## src/rtl/cache_arbiter_pkg.sv

```systemverilog
// lc3b_types: shared types for the cache/pmem arbiter.
//   lc3b_line   - one 128-bit cache line
//   lc3b_addr   - 16-bit line address
//   arb_state_t - arbiter FSM states (also the encoding seen on dbg_state)
//   arb_owner_t - which cache currently owns the pmem port
// Optional feature macro ARB_ROUND_ROBIN_EN is consumed by cache_arbiter_ctrl.
package lc3b_types;

  typedef logic [127:0] lc3b_line;
  typedef logic [15:0]  lc3b_addr;

  typedef enum logic [1:0] {
    IDLE    = 2'd0,
    BUSY_I  = 2'd1,
    BUSY_D  = 2'd2,
    RELEASE = 2'd3
  } arb_state_t;

  typedef enum logic {
    OWN_I = 1'b0,
    OWN_D = 1'b1
  } arb_owner_t;

  function automatic logic arb_is_busy(input arb_state_t s);
    return (s == BUSY_I) || (s == BUSY_D);
  endfunction

endpackage

```

## src/rtl/cache_arbiter_ctrl.sv

```systemverilog
// cache_arbiter_ctrl: FSM, arbitration policy and grant decode for cache_arbiter.
//   clk, reset     - clock, asynchronous active-high reset
//   i_req_i        - I-cache request level (I_pmem_read)
//   i_req_d        - D-cache request level (D_pmem_read | D_pmem_write)
//   i_pmem_resp    - physical memory completion pulse
//   o_grant        - combinational: a grant is issued this cycle (IDLE only)
//   o_grant_d      - combinational: winner of that grant is D (0 = I)
//   o_state        - current arb_state_t encoding (also used for debug)
// Policy:
//   default             - D beats I, except when the starvation counter has
//                         reached STARVE_LIMIT (non-zero), in which case I wins.
//   ARB_ROUND_ROBIN_EN  - on a tie the side that did not own last wins; no
//                         starvation counter is built.
module cache_arbiter_ctrl
  import lc3b_types::*;
#(
  parameter int unsigned STARVE_LIMIT = 3
) (
  input  logic       clk,
  input  logic       reset,
  input  logic       i_req_i,
  input  logic       i_req_d,
  input  logic       i_pmem_resp,
  output logic       o_grant,
  output logic       o_grant_d,
  output logic [1:0] o_state
);

  arb_state_t r_state;
  arb_state_t w_next;
  arb_owner_t w_win;
  logic       w_grant;
  logic       w_i_wins_tie;

  // Grant decode and next state. Requests are only sampled in IDLE; anything
  // raised during BUSY_*/RELEASE simply waits at its level.
  always_comb begin
    w_next  = r_state;
    w_grant = 1'b0;
    w_win   = OWN_D;
    case (r_state)
      IDLE: begin
        w_grant = i_req_i | i_req_d;
        if (i_req_i && !i_req_d) begin
          w_win = OWN_I;
        end else if (i_req_i && i_req_d) begin
          w_win = w_i_wins_tie ? OWN_I : OWN_D;
        end
        if (w_grant) begin
          w_next = (w_win == OWN_I) ? BUSY_I : BUSY_D;
        end
      end
      BUSY_I, BUSY_D: begin
        if (i_pmem_resp) begin
          w_next = RELEASE;
        end
      end
      RELEASE: w_next = IDLE;
      default: w_next = IDLE;
    endcase
  end

  always_ff @(posedge clk or posedge reset) begin
    if (reset) begin
      r_state <= IDLE;
    end else begin
      r_state <= w_next;
    end
  end

`ifdef ARB_ROUND_ROBIN_EN
  arb_owner_t r_rr_last;

  assign w_i_wins_tie = (r_rr_last == OWN_D);

  always_ff @(posedge clk or posedge reset) begin
    if (reset) begin
      r_rr_last <= OWN_I;
    end else if (w_grant) begin
      r_rr_last <= w_win;
    end
  end
`else
  localparam int CNT_W = (STARVE_LIMIT < 1) ? 1 : $clog2(STARVE_LIMIT + 1);
  localparam logic [CNT_W-1:0] LIMIT = CNT_W'(STARVE_LIMIT);

  logic [CNT_W-1:0] r_starve_cnt;

  // With STARVE_LIMIT == 0 the counter never leaves 0 and never forces I.
  assign w_i_wins_tie = (STARVE_LIMIT != 0) && (r_starve_cnt == LIMIT);

  always_ff @(posedge clk or posedge reset) begin
    if (reset) begin
      r_starve_cnt <= '0;
    end else if (w_grant) begin
      if (w_win == OWN_I) begin
        r_starve_cnt <= '0;
      end else if (i_req_i && (r_starve_cnt != LIMIT)) begin
        r_starve_cnt <= r_starve_cnt + 1'b1;
      end
    end
  end
`endif

  assign o_grant   = w_grant;
  assign o_grant_d = (w_win == OWN_D);
  assign o_state   = r_state;

endmodule

```

## src/rtl/cache_arbiter.sv

```systemverilog
// cache_arbiter: shares the single pmem port between I-cache and D-cache.
// One 128-bit line transaction at a time; request fields are latched at grant
// and held on pmem_* until pmem_resp.
// Handshake: each cache holds its request level until its X_pmem_resp pulse;
// pmem holds pmem_read/pmem_write seen from us until it pulses pmem_resp for
// one cycle. The arbiter then spends one RELEASE cycle so the cache can drop
// its request before the next IDLE sample.
// Ports:
//   clk, reset                                   - clock, async active-high reset
//   I_pmem_read/address, I_pmem_rdata/resp       - I-cache side
//   D_pmem_read/write/address/wdata,
//   D_pmem_rdata/resp                            - D-cache side
//   pmem_resp/rdata, pmem_read/write/address/wdata - physical memory side
//   dbg_state                                    - arb_state_t encoding
// Parameter STARVE_LIMIT: D grants with I waiting before I is forced (0 = off).
// Macro ARB_ROUND_ROBIN_EN: replaces fixed D priority with round-robin.
module cache_arbiter
  import lc3b_types::*;
#(
  parameter int unsigned STARVE_LIMIT = 3
) (
  input  logic         clk,
  input  logic         reset,
  input  logic         I_pmem_read,
  input  logic [15:0]  I_pmem_address,
  output logic [127:0] I_pmem_rdata,
  output logic         I_pmem_resp,
  input  logic         D_pmem_read,
  input  logic         D_pmem_write,
  input  logic [15:0]  D_pmem_address,
  input  logic [127:0] D_pmem_wdata,
  output logic [127:0] D_pmem_rdata,
  output logic         D_pmem_resp,
  input  logic         pmem_resp,
  input  logic [127:0] pmem_rdata,
  output logic         pmem_read,
  output logic         pmem_write,
  output logic [15:0]  pmem_address,
  output logic [127:0] pmem_wdata,
  output logic [1:0]   dbg_state
);

  logic       w_grant;
  logic       w_grant_d;
  logic [1:0] w_state;
  logic       w_busy;
  logic       w_busy_i;
  logic       w_busy_d;

  logic       r_read;
  logic       r_write;
  lc3b_addr   r_addr;
  lc3b_line   r_wdata;

  cache_arbiter_ctrl #(
    .STARVE_LIMIT(STARVE_LIMIT)
  ) u_ctrl (
    .clk        (clk),
    .reset      (reset),
    .i_req_i    (I_pmem_read),
    .i_req_d    (D_pmem_read | D_pmem_write),
    .i_pmem_resp(pmem_resp),
    .o_grant    (w_grant),
    .o_grant_d  (w_grant_d),
    .o_state    (w_state)
  );

  assign w_busy_i = (arb_state_t'(w_state) == BUSY_I);
  assign w_busy_d = (arb_state_t'(w_state) == BUSY_D);
  assign w_busy   = arb_is_busy(arb_state_t'(w_state));

  // Transaction registers. Loaded once at grant so the caches may wiggle
  // their inputs during BUSY without disturbing pmem. A D read+write is
  // served as a write only.
  always_ff @(posedge clk or posedge reset) begin
    if (reset) begin
      r_read  <= 1'b0;
      r_write <= 1'b0;
      r_addr  <= '0;
      r_wdata <= '0;
    end else if (w_grant) begin
      if (!w_grant_d) begin
        r_read  <= 1'b1;
        r_write <= 1'b0;
        r_addr  <= I_pmem_address;
        r_wdata <= '0;
      end else begin
        r_read  <= D_pmem_read & ~D_pmem_write;
        r_write <= D_pmem_write;
        r_addr  <= D_pmem_address;
        r_wdata <= D_pmem_wdata;
      end
    end else if (w_busy && pmem_resp) begin
      r_read  <= 1'b0;
      r_write <= 1'b0;
    end
  end

  assign pmem_read    = r_read;
  assign pmem_write   = r_write;
  assign pmem_address = r_addr;
  assign pmem_wdata   = r_wdata;

  // Completion reaches only the owner, and only while BUSY: a stray
  // pmem_resp in IDLE or RELEASE goes nowhere.
  assign I_pmem_resp  = pmem_resp & w_busy_i;
  assign D_pmem_resp  = pmem_resp & w_busy_d;
  assign I_pmem_rdata = pmem_rdata;
  assign D_pmem_rdata = pmem_rdata;

  assign dbg_state    = w_state;

endmodule

```

## config.mk

```make
export PLATFORM = asap7
export DESIGN_NAME = cache_arbiter
export DESIGN_NICKNAME = d
export VERILOG_FILES = /design/src/rtl/cache_arbiter_pkg.sv /design/src/rtl/cache_arbiter_ctrl.sv /design/src/rtl/cache_arbiter.sv
export SDC_FILE = /design/constraint.sdc
export NUM_CORES = 1
export LEC_CHECK = 0
export BUFFER_PORTS_ARGS = -buffer_cell BUFx2_ASAP7_75t_R
export CAP_MARGIN = 20
export CORE_AREA = 2 2 22.2 22.4
export CORNER = WC
export CTS_BUF_LIST = BUFx8_ASAP7_75t_R BUFx16f_ASAP7_75t_R
export CTS_CLUSTER_SIZE = 30
export DETAILED_ROUTE_END_ITERATION = 10
export DIE_AREA = 0 0 24.2 24.4
export HOLD_SLACK_MARGIN = 10.0
export PLACE_DENSITY_LB_ADDON = 0.3
export SLEW_MARGIN = 20
export SYNTH_ARGS = -nofsm -noshare
export SYNTH_HDL_FRONTEND = slang
export SYNTH_SLANG_ARGS = --single-unit
```

## constraint.sdc

```tcl
# times in ps, capacitances in fF
create_clock -name clk -period 1150 [get_ports clk]
set_clock_uncertainty 20 [all_clocks]
set_input_delay 230 -clock clk [delete_from_list [all_inputs] [get_ports clk]]
set_output_delay 230 -clock clk [all_outputs]
set_load 1 [all_outputs]
```

==> results of run 1 <==
[Yosys cell counts, types with 2 or more instances]
master | number | share of area (%)
BUFx2 | 281 | 14
INVx1 | 170 | 5.1
DFFASRHQNx1 | 150 | 39
AO21x1 | 147 | 8.8
OA211x2 | 144 | 11
BUFx6f | 119 | 12
BUFx3 | 21 | 1.3
BUFx12f | 17 | 3.1
NAND2x1 | 17 | 1.0
AOI22x1 | 16 | 1.6
BUFx5 | 13 | 1.0
AND2x2 | 3 | 0.18
OA21x2 | 3 | 0.21
NAND2x2 | 2 | 0.20
[metrics by stage]
| stage | utilization (%) | setup WS [ps] | instances | area, um^2 |
|---|---|---|---|---|
| 6_report | 35.70 | 484.0 | 1326 | 143.7 |
| 5_1_grt | 35.70 | 476.9 | 1326 | 143.7 |
| 4_1_cts | 35.32 | 435.4 | 1319 | 142.1 |
| 3_5_place_dp | 33.60 | 323.1 | 1287 | 135.2 |
| 3_3_place_gp | 33.60 | 329.1 | 1287 | 135.2 |
| 2_1_floorplan | - | 182.8 | 1266 | 152.6 |
[registers in the layout, summed over array words and instances (netlist names)]
register,cells
pmem_wdata,128
pmem_read,1
u_ctrl.o_state,2
pmem_address,16
u_ctrl.r_starve_cnt,2
pmem_write,1
[kinds of logic after synthesis]
| family | Yosys count |
|---|---|
| buf+inv | 622 |
| compound gates | 317 |
| flops | 150 |
| simple gates | 27 |
| other cells | 1 |
[power by group through the flow]
stage,clock network (mW),registers [mW],logic (mW)
after floorplan,0,0.246,0.444
after global placement,0,0.247,0.342
after detailed placement,0,0.248,0.344
after CTS,0.148,0.246,0.346
after global routing,0.153,0.249,0.366
final,0.146,0.246,0.343
[path summary, 6_finish.rpt]
check / from / to / slack, ps / cells past startpoint
setup / recovery: I_pmem_read / pmem_wdata[22]$_DFFE_PP0P_ / 484 / 6
hold / removal: pmem_address[13]$_DFFE_PP0P_ / pmem_address[13]$_DFFE_PP0P_ / 63 / 1
setup reg to reg: u_ctrl.o_state[1]$_DFFE_PP0P_ / pmem_wdata[38]$_DFFE_PP0P_ / 586 / 4
hold reg to reg: pmem_address[13]$_DFFE_PP0P_ / pmem_address[13]$_DFFE_PP0P_ / 63 / 1
max in group asynchronous: reset / pmem_address[13]$_DFFE_PP0P_ / 768 / 3
min in group asynchronous: reset / pmem_wdata[9]$_DFFE_PP0P_ / 139 / 2
[critical path: stages]
cell	delay [ps]
BUFx2	80
OR3x2	123
BUFx5	105
BUFx16f	60
AO21x1	40
OA211x2	39
[metal layers]
metal	wire, um	part of all wire [%]	track usage (%)	vias up
M1	-	-	-	3176
M2	1180	31	13.93	4596
M3	1330	35	11.11	679
M4	655	17	6.149	434
M5	487	13	5.293	208
M6	169	4.4	3.233	10
M7	1	0.026	0	-
[area by class of cell]
type | count | area share, %
Timing Repair Buffer | 332 | 17.80
Clock inverter | 11 | 0.6292
Inverter | 170 | 5.207
Tie cell | 150 | 4.567
Sequential cell | 150 | 39.58
Clock buffer | 21 | 4.181
Tap cell | 148 | 3.004
Multi-Input combinational cell | 344 | 25.03
==> results.py, run 1 <==
metrics = {
    "floorplan": {
        "fp.dieW_um": 24.20,
        "io_pins": 700,
        "die_h_um": 24.40,
        "core_um2": 402.4,
        "initial_core_util_pct": 36.31,
        "rows": 74,
        "dieArea_um2": 590.5,
    },
    "logic_synthesis": {
        "synthCells": 1117,
        "syn-cell-area_um2": 146.1,
        "postSynthAreaPerCell_um2": 0.1308,
        "ys_ff_latch": 150,
        "yosysSeqAreaShare_pct": 38.91,
        "synth_flop_cell": "DFFASRHQNx1",
        "synth_comb_area_leader": "buffers and inverters",
        "ys_warn_count": 1,
        "synth-compound-area-share_pct": 22.82,
        "synthArstFlopShare_pct": 100.0,
        "synth-xor-area-share_pct": 0,
        "ys_types": 28,
        "yosys.area_share.simple_pct": 1.786,
        "synth-adder-area-share_pct": 0,
    },
    "worst_setup_path": {
        "critical_path_class": "input pin to register",
        "critPathMaxFanout": 43,
        "cp.arrival_ps": 718,
        "cp-start-kind": "input pin",
        "cp.required_ps": 1202,
        "endpoint_kind": "register",
    },
    "clock_network": {
        "clk_pin_slew_ps": 19,
        "clock_latency_ps": 123,
        "cts_sinks": 150,
        "htree_levels": 4,
        "cts_tree": "built",
        "post_cts_resized": 0,
        "postCtsSetupBuffers": 0,
        "clockBufferDepth": 2,
        "cts_hold_buf": 0,
        "root_buffer": "BUFx8",
        "cts-buffers-inserted": 17,
    },
    "power_and_ir_drop": {
        "share_comb_of_total_power_pct": 46.7,
        "clkPwrFrac_pct": 19.9,
        "switching_share_pct": 30.80,
        "p_seq_share_pct": 33.4,
        "ir_drop_v": 0.001453,
        "switchingPower_mw": 0.2263,
        "power_mw": 0.7348,
        "powerDensity_mw_per_mm2": 5115,
        "p_leak_nw": 1294,
        "internal_power_mw": 0.5071,
    },
    "sta": {
        "fin_crit_sh_pct": 57.91,
        "fin_hold_ws_ps": 62.86,
        "final-setup-viol-count": 0,
        "fin_tns_setup_ps": 0,
        "hold_violations": 0,
        "layout_min_cycle_time_ps": 666.0,
        "worstMarginPinSlew_ps": 236.4,
        "max_freq_mhz": 1502,
        "slew_viol_final": 0,
        "rsz0062_at_grt": "false",
        "slew_headroom_pct": 26.13,
    },
    "outcome": {
        "status": "finished clean",
    },
    "detailed_routing": {
        "drc": 0,
        "routed_via_density": 6.865,
        "drtIter0Drc": 245,
        "dr.pass1.iters": 4,
        "routed_wl_mm": 3.824,
        "vias": 9103,
        "ant_nets": 0,
        "wl_per_cell_um": 2.884,
    },
    "layout": {
        "layout_common_cells": "BUFx2 (318), INVx1 (170), DFFASRHQNx1 (150), TIEHIx1 (150), AO21x1 (147)",
        "drive_above_1_share_pct": 44.23,
        "regArea_um2": 56.86,
        "multi_input_area_um2": 35.95,
        "antennaDiodeCount": 0,
        "fin_nets": 1459,
        "synthToLayoutAreaGrowth_pct": -1.686,
        "num-fill-cells": 2016,
        "final_common_cell": "BUFx2",
    },
    "placed_design": {
        "globalplace.congestion": 0.5371,
        "io_buffers": 315,
        "dpl.hpwl_mm": 2.812,
    },
    "flow_run": {
        "cap_violations": 0,
    },
    "hold_path": {
        "hold_path.class": "register to register",
    },
    "grt": {
        "grt_remaining_overflow": 0,
        "grt_usage_pct": 7.575,
        "grt_max_degree": 130,
        "first_global_vias": 8504,
        "grt_pass1_wl_mm": 5.454,
    },
}
(Power assumes the default switching activity.)
==> run 2: changes to the inputs <==
--- a/config.mk
+++ b/config.mk
@@ -5,14 +5,15 @@
 export SDC_FILE = /design/constraint.sdc
 export NUM_CORES = 1
 export LEC_CHECK = 0
+export ABC_AREA = 1
 export BUFFER_PORTS_ARGS = -buffer_cell BUFx2_ASAP7_75t_R
 export CAP_MARGIN = 20
-export CORE_AREA = 2 2 22.2 22.4
+export CORE_AREA = 2 2 22 22.2
 export CORNER = WC
 export CTS_BUF_LIST = BUFx8_ASAP7_75t_R BUFx16f_ASAP7_75t_R
 export CTS_CLUSTER_SIZE = 30
 export DETAILED_ROUTE_END_ITERATION = 10
-export DIE_AREA = 0 0 24.2 24.4
+export DIE_AREA = 0 0 24 24.2
 export HOLD_SLACK_MARGIN = 10.0
 export PLACE_DENSITY_LB_ADDON = 0.3
 export SLEW_MARGIN = 20
==> constraint.sdc (replaced) <==
# times in ps, capacitances in fF
create_clock -name clk -period 640 [get_ports clk]
set_clock_uncertainty 20 [all_clocks]
set_input_delay 128 -clock clk [delete_from_list [all_inputs] [get_ports clk]]
set_output_delay 128 -clock clk [all_outputs]
set_load 1 [all_outputs]
==> results.py, run 2 <==
metrics = {
    "floorplan": {
        "io_pins": 700,
        "die_h_um": 24.20,
        "initial_core_util_pct": 32.52,
        "core_um2": 398.1,
        "rows": 74,
        "dieArea_um2": 580.8,
        "fp.dieW_um": 24,
    },
    "clock_network": {
        "htree_levels": 4,
        "cts-buffers-inserted": 17,
        "clock_latency_ps": 114,
        "cts_tree": "built",
        "cts_sinks": 150,
        "postCtsSetupBuffers": 0,
        "clockBufferDepth": 2,
        "cts_hold_buf": 0,
        "root_buffer": "BUFx8",
        "post_cts_resized": 0,
        "clk_pin_slew_ps": 18,
    },
    "grt": {
        "m3_usage_pct": 10.49,
        "grt_pass1_wl_mm": 5.193,
        "gr-usage-m4_pct": 5.857,
        "grt-busiest-layer": "M2",
        "grt_usage_pct": 7.215,
        "use_m2_pct": 13.36,
        "grt_max_degree": 72,
        "grt_remaining_overflow": 0,
        "first_global_vias": 8293,
    },
    "sta": {
        "worstMarginPinSlew_ps": 220.3,
        "fin_crit_sh_pct": 83.37,
        "rsz0062_at_grt": "false",
        "slew_headroom_pct": 31.15,
        "slew_viol_final": 0,
        "fin_hold_ws_ps": 18.10,
        "hold_violations": 0,
        "max_freq_mhz": 1874,
        "fin_tns_setup_ps": 0,
        "final-setup-viol-count": 0,
        "layout_min_cycle_time_ps": 533.6,
    },
    "logic_synthesis": {
        "yosysMostFrequentCell": "BUFx2",
        "synth_area_leader_cell": "DFFASRHQNx1",
        "ys_types": 19,
        "yosys.area.top_type_share_pct": 43.92,
        "yosysSeqAreaShare_pct": 43.92,
        "syn-cell-area_um2": 129.5,
        "postSynthAreaPerCell_um2": 0.1302,
        "ys_ff_latch": 150,
        "netlist_top_cells_count": "BUFx2 (278), INVx1 (168), NAND2x1 (161), DFFASRHQNx1 (150), OAI22x1 (129)",
        "synth_flop_cell": "DFFASRHQNx1",
        "synth.area.top_cells": "DFFASRHQNx1 (44%), BUFx2 (16%), OAI22x1 (15%), NAND2x1 (11%), INVx1 (5.7%)",
        "ys_warn_count": 1,
        "synthArstFlopShare_pct": 100.0,
        "synthCells": 994,
    },
    "flow_run": {
        "cap_violations": 0,
    },
    "worst_setup_path": {
        "critPathMaxFanout": 7,
        "critical_path_class": "register to output pin",
        "cp.required_ps": 492,
        "cp-start-kind": "register",
        "endpoint_kind": "output pin",
        "cp.arrival_ps": 386,
    },
    "detailed_routing": {
        "routed_wl_mm": 3.556,
        "drtIter0Drc": 162,
        "drc": 0,
        "vias": 8902,
        "ant_nets": 0,
        "wl_per_cell_um": 2.613,
        "dr.pass1.iters": 2,
        "routed_via_density": 6.541,
    },
    "placed_design": {
        "globalplace.congestion": 0.5494,
        "io_buffers": 315,
        "dpl.hpwl_mm": 2.853,
    },
    "layout": {
        "fin_nets": 1496,
        "synthToLayoutAreaGrowth_pct": 16.12,
        "largest_reg_flops": 128,
        "layout_common_cells": "BUFx2 (327), INVx1 (169), NAND2x1 (161)",
        "drive_above_1_share_pct": 31.49,
        "antennaDiodeCount": 0,
        "final_util_pct": 37.76,
        "final_common_cell": "BUFx2",
    },
    "outcome": {
        "status": "finished clean",
    },
    "power_and_ir_drop": {
        "powerDensity_mw_per_mm2": 8596,
        "ir_drop_v": 0.002532,
        "p_leak_nw": 1355,
    },
    "hold_path": {
        "hold_path.class": "input pin to async pin",
    },
}
## run 2: cell count changes after synthesis, moves of 17 or more
cell,change
BUFx12f,-17
OAI22x1,+128
BUFx6f,-119
OAI21x1,+36
NAND2x1,+144
AO21x1,-145
OA211x2,-144
## run 2: cells by family after synthesis
kind of cell,Yosys count,share of synthesized area (%)
AOI/OAI and AO/OA,172,18.36
xor gates and xnor gates,1,0.1239
and+or+nand+nor,192,14.09
DFF,150,43.92
buffers and inverters,478,23.47
other,1,0.03379
## run 2: layer usage
layer	wire length (um)	part of all wire, %	vias to the layer above
M1	-	-	3102
M6	125	3.5	20
M3	1244	35	555
M2	1137	32	4575
M4	554	16	455
M7	21	0.59	-
M5	473	13	195
## run 2: per-stage QoR
step,instance area [um^2],setup WS (ps),cells,power (mW)
after CTS,150.0,102.4,1360,1.310
after floorplan,136.0,147.6,1143,0.8909
after global routing,150.3,91.00,1361,1.356
after global placement,143.5,116.1,1330,1.052
after detailed placement,143.5,107.3,1330,1.057
final,150.3,106.4,1361,1.292
## run 2: critical path, cell delays in order (launching register included)
cell and delay [ps]:
DFFASRHQNx1 96, BUFx2 59, INVx1 40, AND3x1 44
BUFx2 29
## run 2: path summary, 6_finish.rpt
kind	start	to	slack (ps)	cells past startpoint
worst min register to register	pmem_wdata[125]$_DFFE_PP0P_	pmem_wdata[125]$_DFFE_PP0P_	62	1
min in group clk	D_pmem_wdata[84]	pmem_wdata[84]$_DFFE_PP0P_	27	3
max in group asynchronous	reset	pmem_address[9]$_DFFE_PP0P_	392	4
worst min-delay path	reset	pmem_wdata[48]$_DFFE_PP0P_	18	2
worst max-delay path	u_ctrl.o_state[0]$_DFFE_PP0P_	I_pmem_resp	106	4
worst max register to register	u_ctrl.o_state[0]$_DFFE_PP0P_	pmem_wdata[45]$_DFFE_PP0P_	160	5
## run 2: area by class of cell
| type | instances | area (um^2) |
|---|---|---|
| clock buffer | 20 | 5.832 |
| clock inverter | 10 | 0.6998 |
| fill | 1996 | 247.8 |
| inverter | 169 | 7.480 |
| multi-input combinational | 365 | 42.17 |
| sequential | 150 | 56.86 |
| tap | 148 | 4.316 |
| tie | 150 | 6.561 |
| timing repair buffer | 349 | 26.40 |
## run 2: power breakdown
| group | internal (mW) | leakage, nW | switching (mW) |
|---|---|---|---|
| logic | 0.249 | 872 | 0.344 |
| clock network | 0.156 | 136 | 0.0929 |
| registers | 0.374 | 347 | 0.0743 |
==> run 3: changes to the inputs <==
--- a/config.mk
+++ b/config.mk
@@ -8,12 +8,12 @@
 export ABC_AREA = 1
 export BUFFER_PORTS_ARGS = -buffer_cell BUFx2_ASAP7_75t_R
 export CAP_MARGIN = 20
-export CORE_AREA = 2 2 22 22.2
+export CORE_AREA = 2 2 21.8 22
 export CORNER = WC
 export CTS_BUF_LIST = BUFx8_ASAP7_75t_R BUFx16f_ASAP7_75t_R
 export CTS_CLUSTER_SIZE = 30
 export DETAILED_ROUTE_END_ITERATION = 10
-export DIE_AREA = 0 0 24 24.2
+export DIE_AREA = 0 0 23.8 24
 export HOLD_SLACK_MARGIN = 10.0
 export PLACE_DENSITY_LB_ADDON = 0.3
 export SLEW_MARGIN = 20
==> constraint.sdc (replaced) <==
# times in ps, capacitances in fF
create_clock -name clk -period 430 [get_ports clk]
set_clock_uncertainty 20 [all_clocks]
set_input_delay 86 -clock clk [delete_from_list [all_inputs] [get_ports clk]]
set_output_delay 86 -clock clk [all_outputs]
set_load 1 [all_outputs]
==> results.py, run 3 (synthesized netlist as in run 2, its figures left out) <==
metrics = {
    "worst_setup_path": {
        "cpMaxStageDelayCell": "DFFASRHQNx1",
        "cp.required_ps": 324,
        "critPathMaxFanout": 3,
        "crit_path_max_incr_delay_ps": 92,
        "cp-start-kind": "register",
        "crit_top_cell": "BUFx3",
        "crit_cells": 4,
        "path_cells": "BUFx3, INVx3, AND3x1, BUFx3",
        "cp.arrival_ps": 328,
        "critical_path_class": "register to output pin",
        "r2r_cells": 9,
        "path_delay_family": "flip-flops",
        "endpoint_kind": "output pin",
        "path_buf_inv": 3,
    },
    "placed_design": {
        "globalplace.congestion": 0.5586,
        "dpl.hpwl_mm": 2.862,
        "place_area_um2": 146.0,
        "io_buffers": 315,
    },
    "clock_network": {
        "root_buffer": "BUFx8",
        "cts-buffers-inserted": 17,
        "cts_tree": "built",
        "clockBufferDepth": 2,
        "htree_levels": 4,
        "clk_pin_slew_ps": 19,
        "clock_latency_ps": 114,
        "cts_sinks": 150,
    },
    "floorplan": {
        "fp.dieW_um": 23.80,
        "die_h_um": 24,
        "dieArea_um2": 571.2,
        "initial_core_util_pct": 33.32,
        "io_pins": 700,
        "rows": 73,
        "core_um2": 388.5,
    },
    "sta": {
        "layout_min_cycle_time_ps": 433.8,
        "worstMarginPinSlew_ps": 187.7,
        "fin_crit_sh_pct": 100.9,
        "fin_hold_ws_ps": 15.28,
        "slew_headroom_pct": 41.34,
        "worst_slack_ps": -3.765,
        "max_freq_mhz": 2305,
        "rsz0062_at_grt": "true",
        "hold_violations": 0,
        "final-setup-viol-count": 2,
        "slew_viol_final": 0,
    },
    "outcome": {
        "violations": "setup timing",
        "status": "finished, violations left",
    },
    "detailed_routing": {
        "routed_wl_mm": 3.749,
        "drtIter0Drc": 218,
        "vias": 10126,
        "dr.pass1.iters": 3,
        "wl_per_cell_um": 2.248,
        "drc": 0,
        "ant_nets": 0,
        "routed_via_density": 6.071,
    },
    "power_and_ir_drop": {
        "switching_share_pct": 39.01,
        "switchingPower_mw": 0.7890,
        "p_leak_nw": 1708,
        "p_seq_share_pct": 32.9,
        "share_comb_of_total_power_pct": 48.7,
        "ir_drop_v": 0.003458,
        "clkPwrFrac_pct": 18.4,
        "internal_power_mw": 1.232,
        "powerDensity_mw_per_mm2": 11620,
    },
    "hold_path": {
        "min_delay_path_depth": 4,
        "hold_path.class": "input pin to register",
    },
    "layout": {
        "num-fill-cells": 1859,
        "fin_area_um2": 174.1,
        "layout_common_cells": "BUFx2 (616), INVx1 (165), NAND2x1 (161)",
        "fin_nets": 1806,
        "antennaDiodeCount": 0,
        "final_common_cell": "BUFx2",
        "drive_above_1_share_pct": 45.66,
        "largest_reg_flops": 128,
        "synthToLayoutAreaGrowth_pct": 34.50,
        "multi_input_area_um2": 42.17,
        "regArea_um2": 56.86,
    },
    "grt": {
        "first_global_vias": 9730,
        "grt_pass1_wl_mm": 5.556,
        "grt_remaining_overflow": 0,
        "grt_usage_pct": 7.688,
        "grt_max_degree": 45,
    },
    "flow_run": {
        "cap_violations": 0,
    },
}
-- run 3: routing by layer --
metal	GRT usage [%]	wire length, um	vias up	share of wire (%)
M7	0	0	-	0
M6	2.619	133	4	3.5
M5	4.637	386	172	10
M4	5.259	575	448	15
M3	12.85	1467	600	39
M2	14.26	1186	5181	32
M1	-	-	3721	-
-- run 3: stage by stage --
stage / worst slack [ps] / util, % / TNS, ps / std cells / power (mW)
floorplan: 22.99 / - / 0 / 1143 / 1.325
global placement: 24.25 / 37.57 / 0 / 1346 / 1.596
detailed placement: 23.28 / 37.57 / 0 / 1346 / 1.604
CTS: -10.71 / 44.59 / -20.95 / 1658 / 2.037
global route: -18.93 / 44.82 / -66.75 / 1668 / 2.116
finish: -3.765 / 44.82 / -5.800 / 1668 / 2.023
-- run 3: final timing paths --
path | slack (ps) | from | to
min in group asynchronous | 22 | reset | pmem_wdata[47]$_DFFE_PP0P_
min | 15 | D_pmem_wdata[109] | pmem_wdata[109]$_DFFE_PP0P_
min reg2reg | 62 | pmem_wdata[87]$_DFFE_PP0P_ | pmem_wdata[87]$_DFFE_PP0P_
max in group asynchronous | 186 | reset | pmem_wdata[63]$_DFFE_PP0P_
max | -4 | u_ctrl.o_state[1]$_DFFE_PP0P_ | D_pmem_resp
max reg2reg | 8 | u_ctrl.o_state[0]$_DFFE_PP0P_ | pmem_address[3]$_DFFE_PP0P_
-- run 3: timing repair --
item | CTS | global route
resized for setup | 9 | 5
hold buffers | 277 | 9
setup endpoints to repair | 4 | 20
endpoints found under the hold margin | 186 | 9
setup buffers | 6 | 1
-- run 3: tightest hold or removal path, stage by stage --
cell	delay, ps
BUFx2	24
BUFx2	27
NAND2x1	18
OAI22x1	14
-- run 3: cell type report --
cell class	instances	area share (%)
sequential	150	32.66
clock inverter	9	0.3768
multi-input combinational	365	24.22
tap	146	2.445
timing repair buffer	659	28.86
clock buffer	20	3.350
tie	150	3.768
inverter	169	4.329
-- run 3: power groups by stage --
| stage | combinational, mW | sequential, mW | clock (mW) |
|---|---|---|---|
| floorplan | 0.669 | 0.656 | 0 |
| global placement | 0.924 | 0.672 | 0 |
| detailed placement | 0.930 | 0.674 | 0 |
| CTS | 0.991 | 0.666 | 0.380 |
| global route | 1.05 | 0.676 | 0.392 |
| finish | 0.985 | 0.666 | 0.372 |
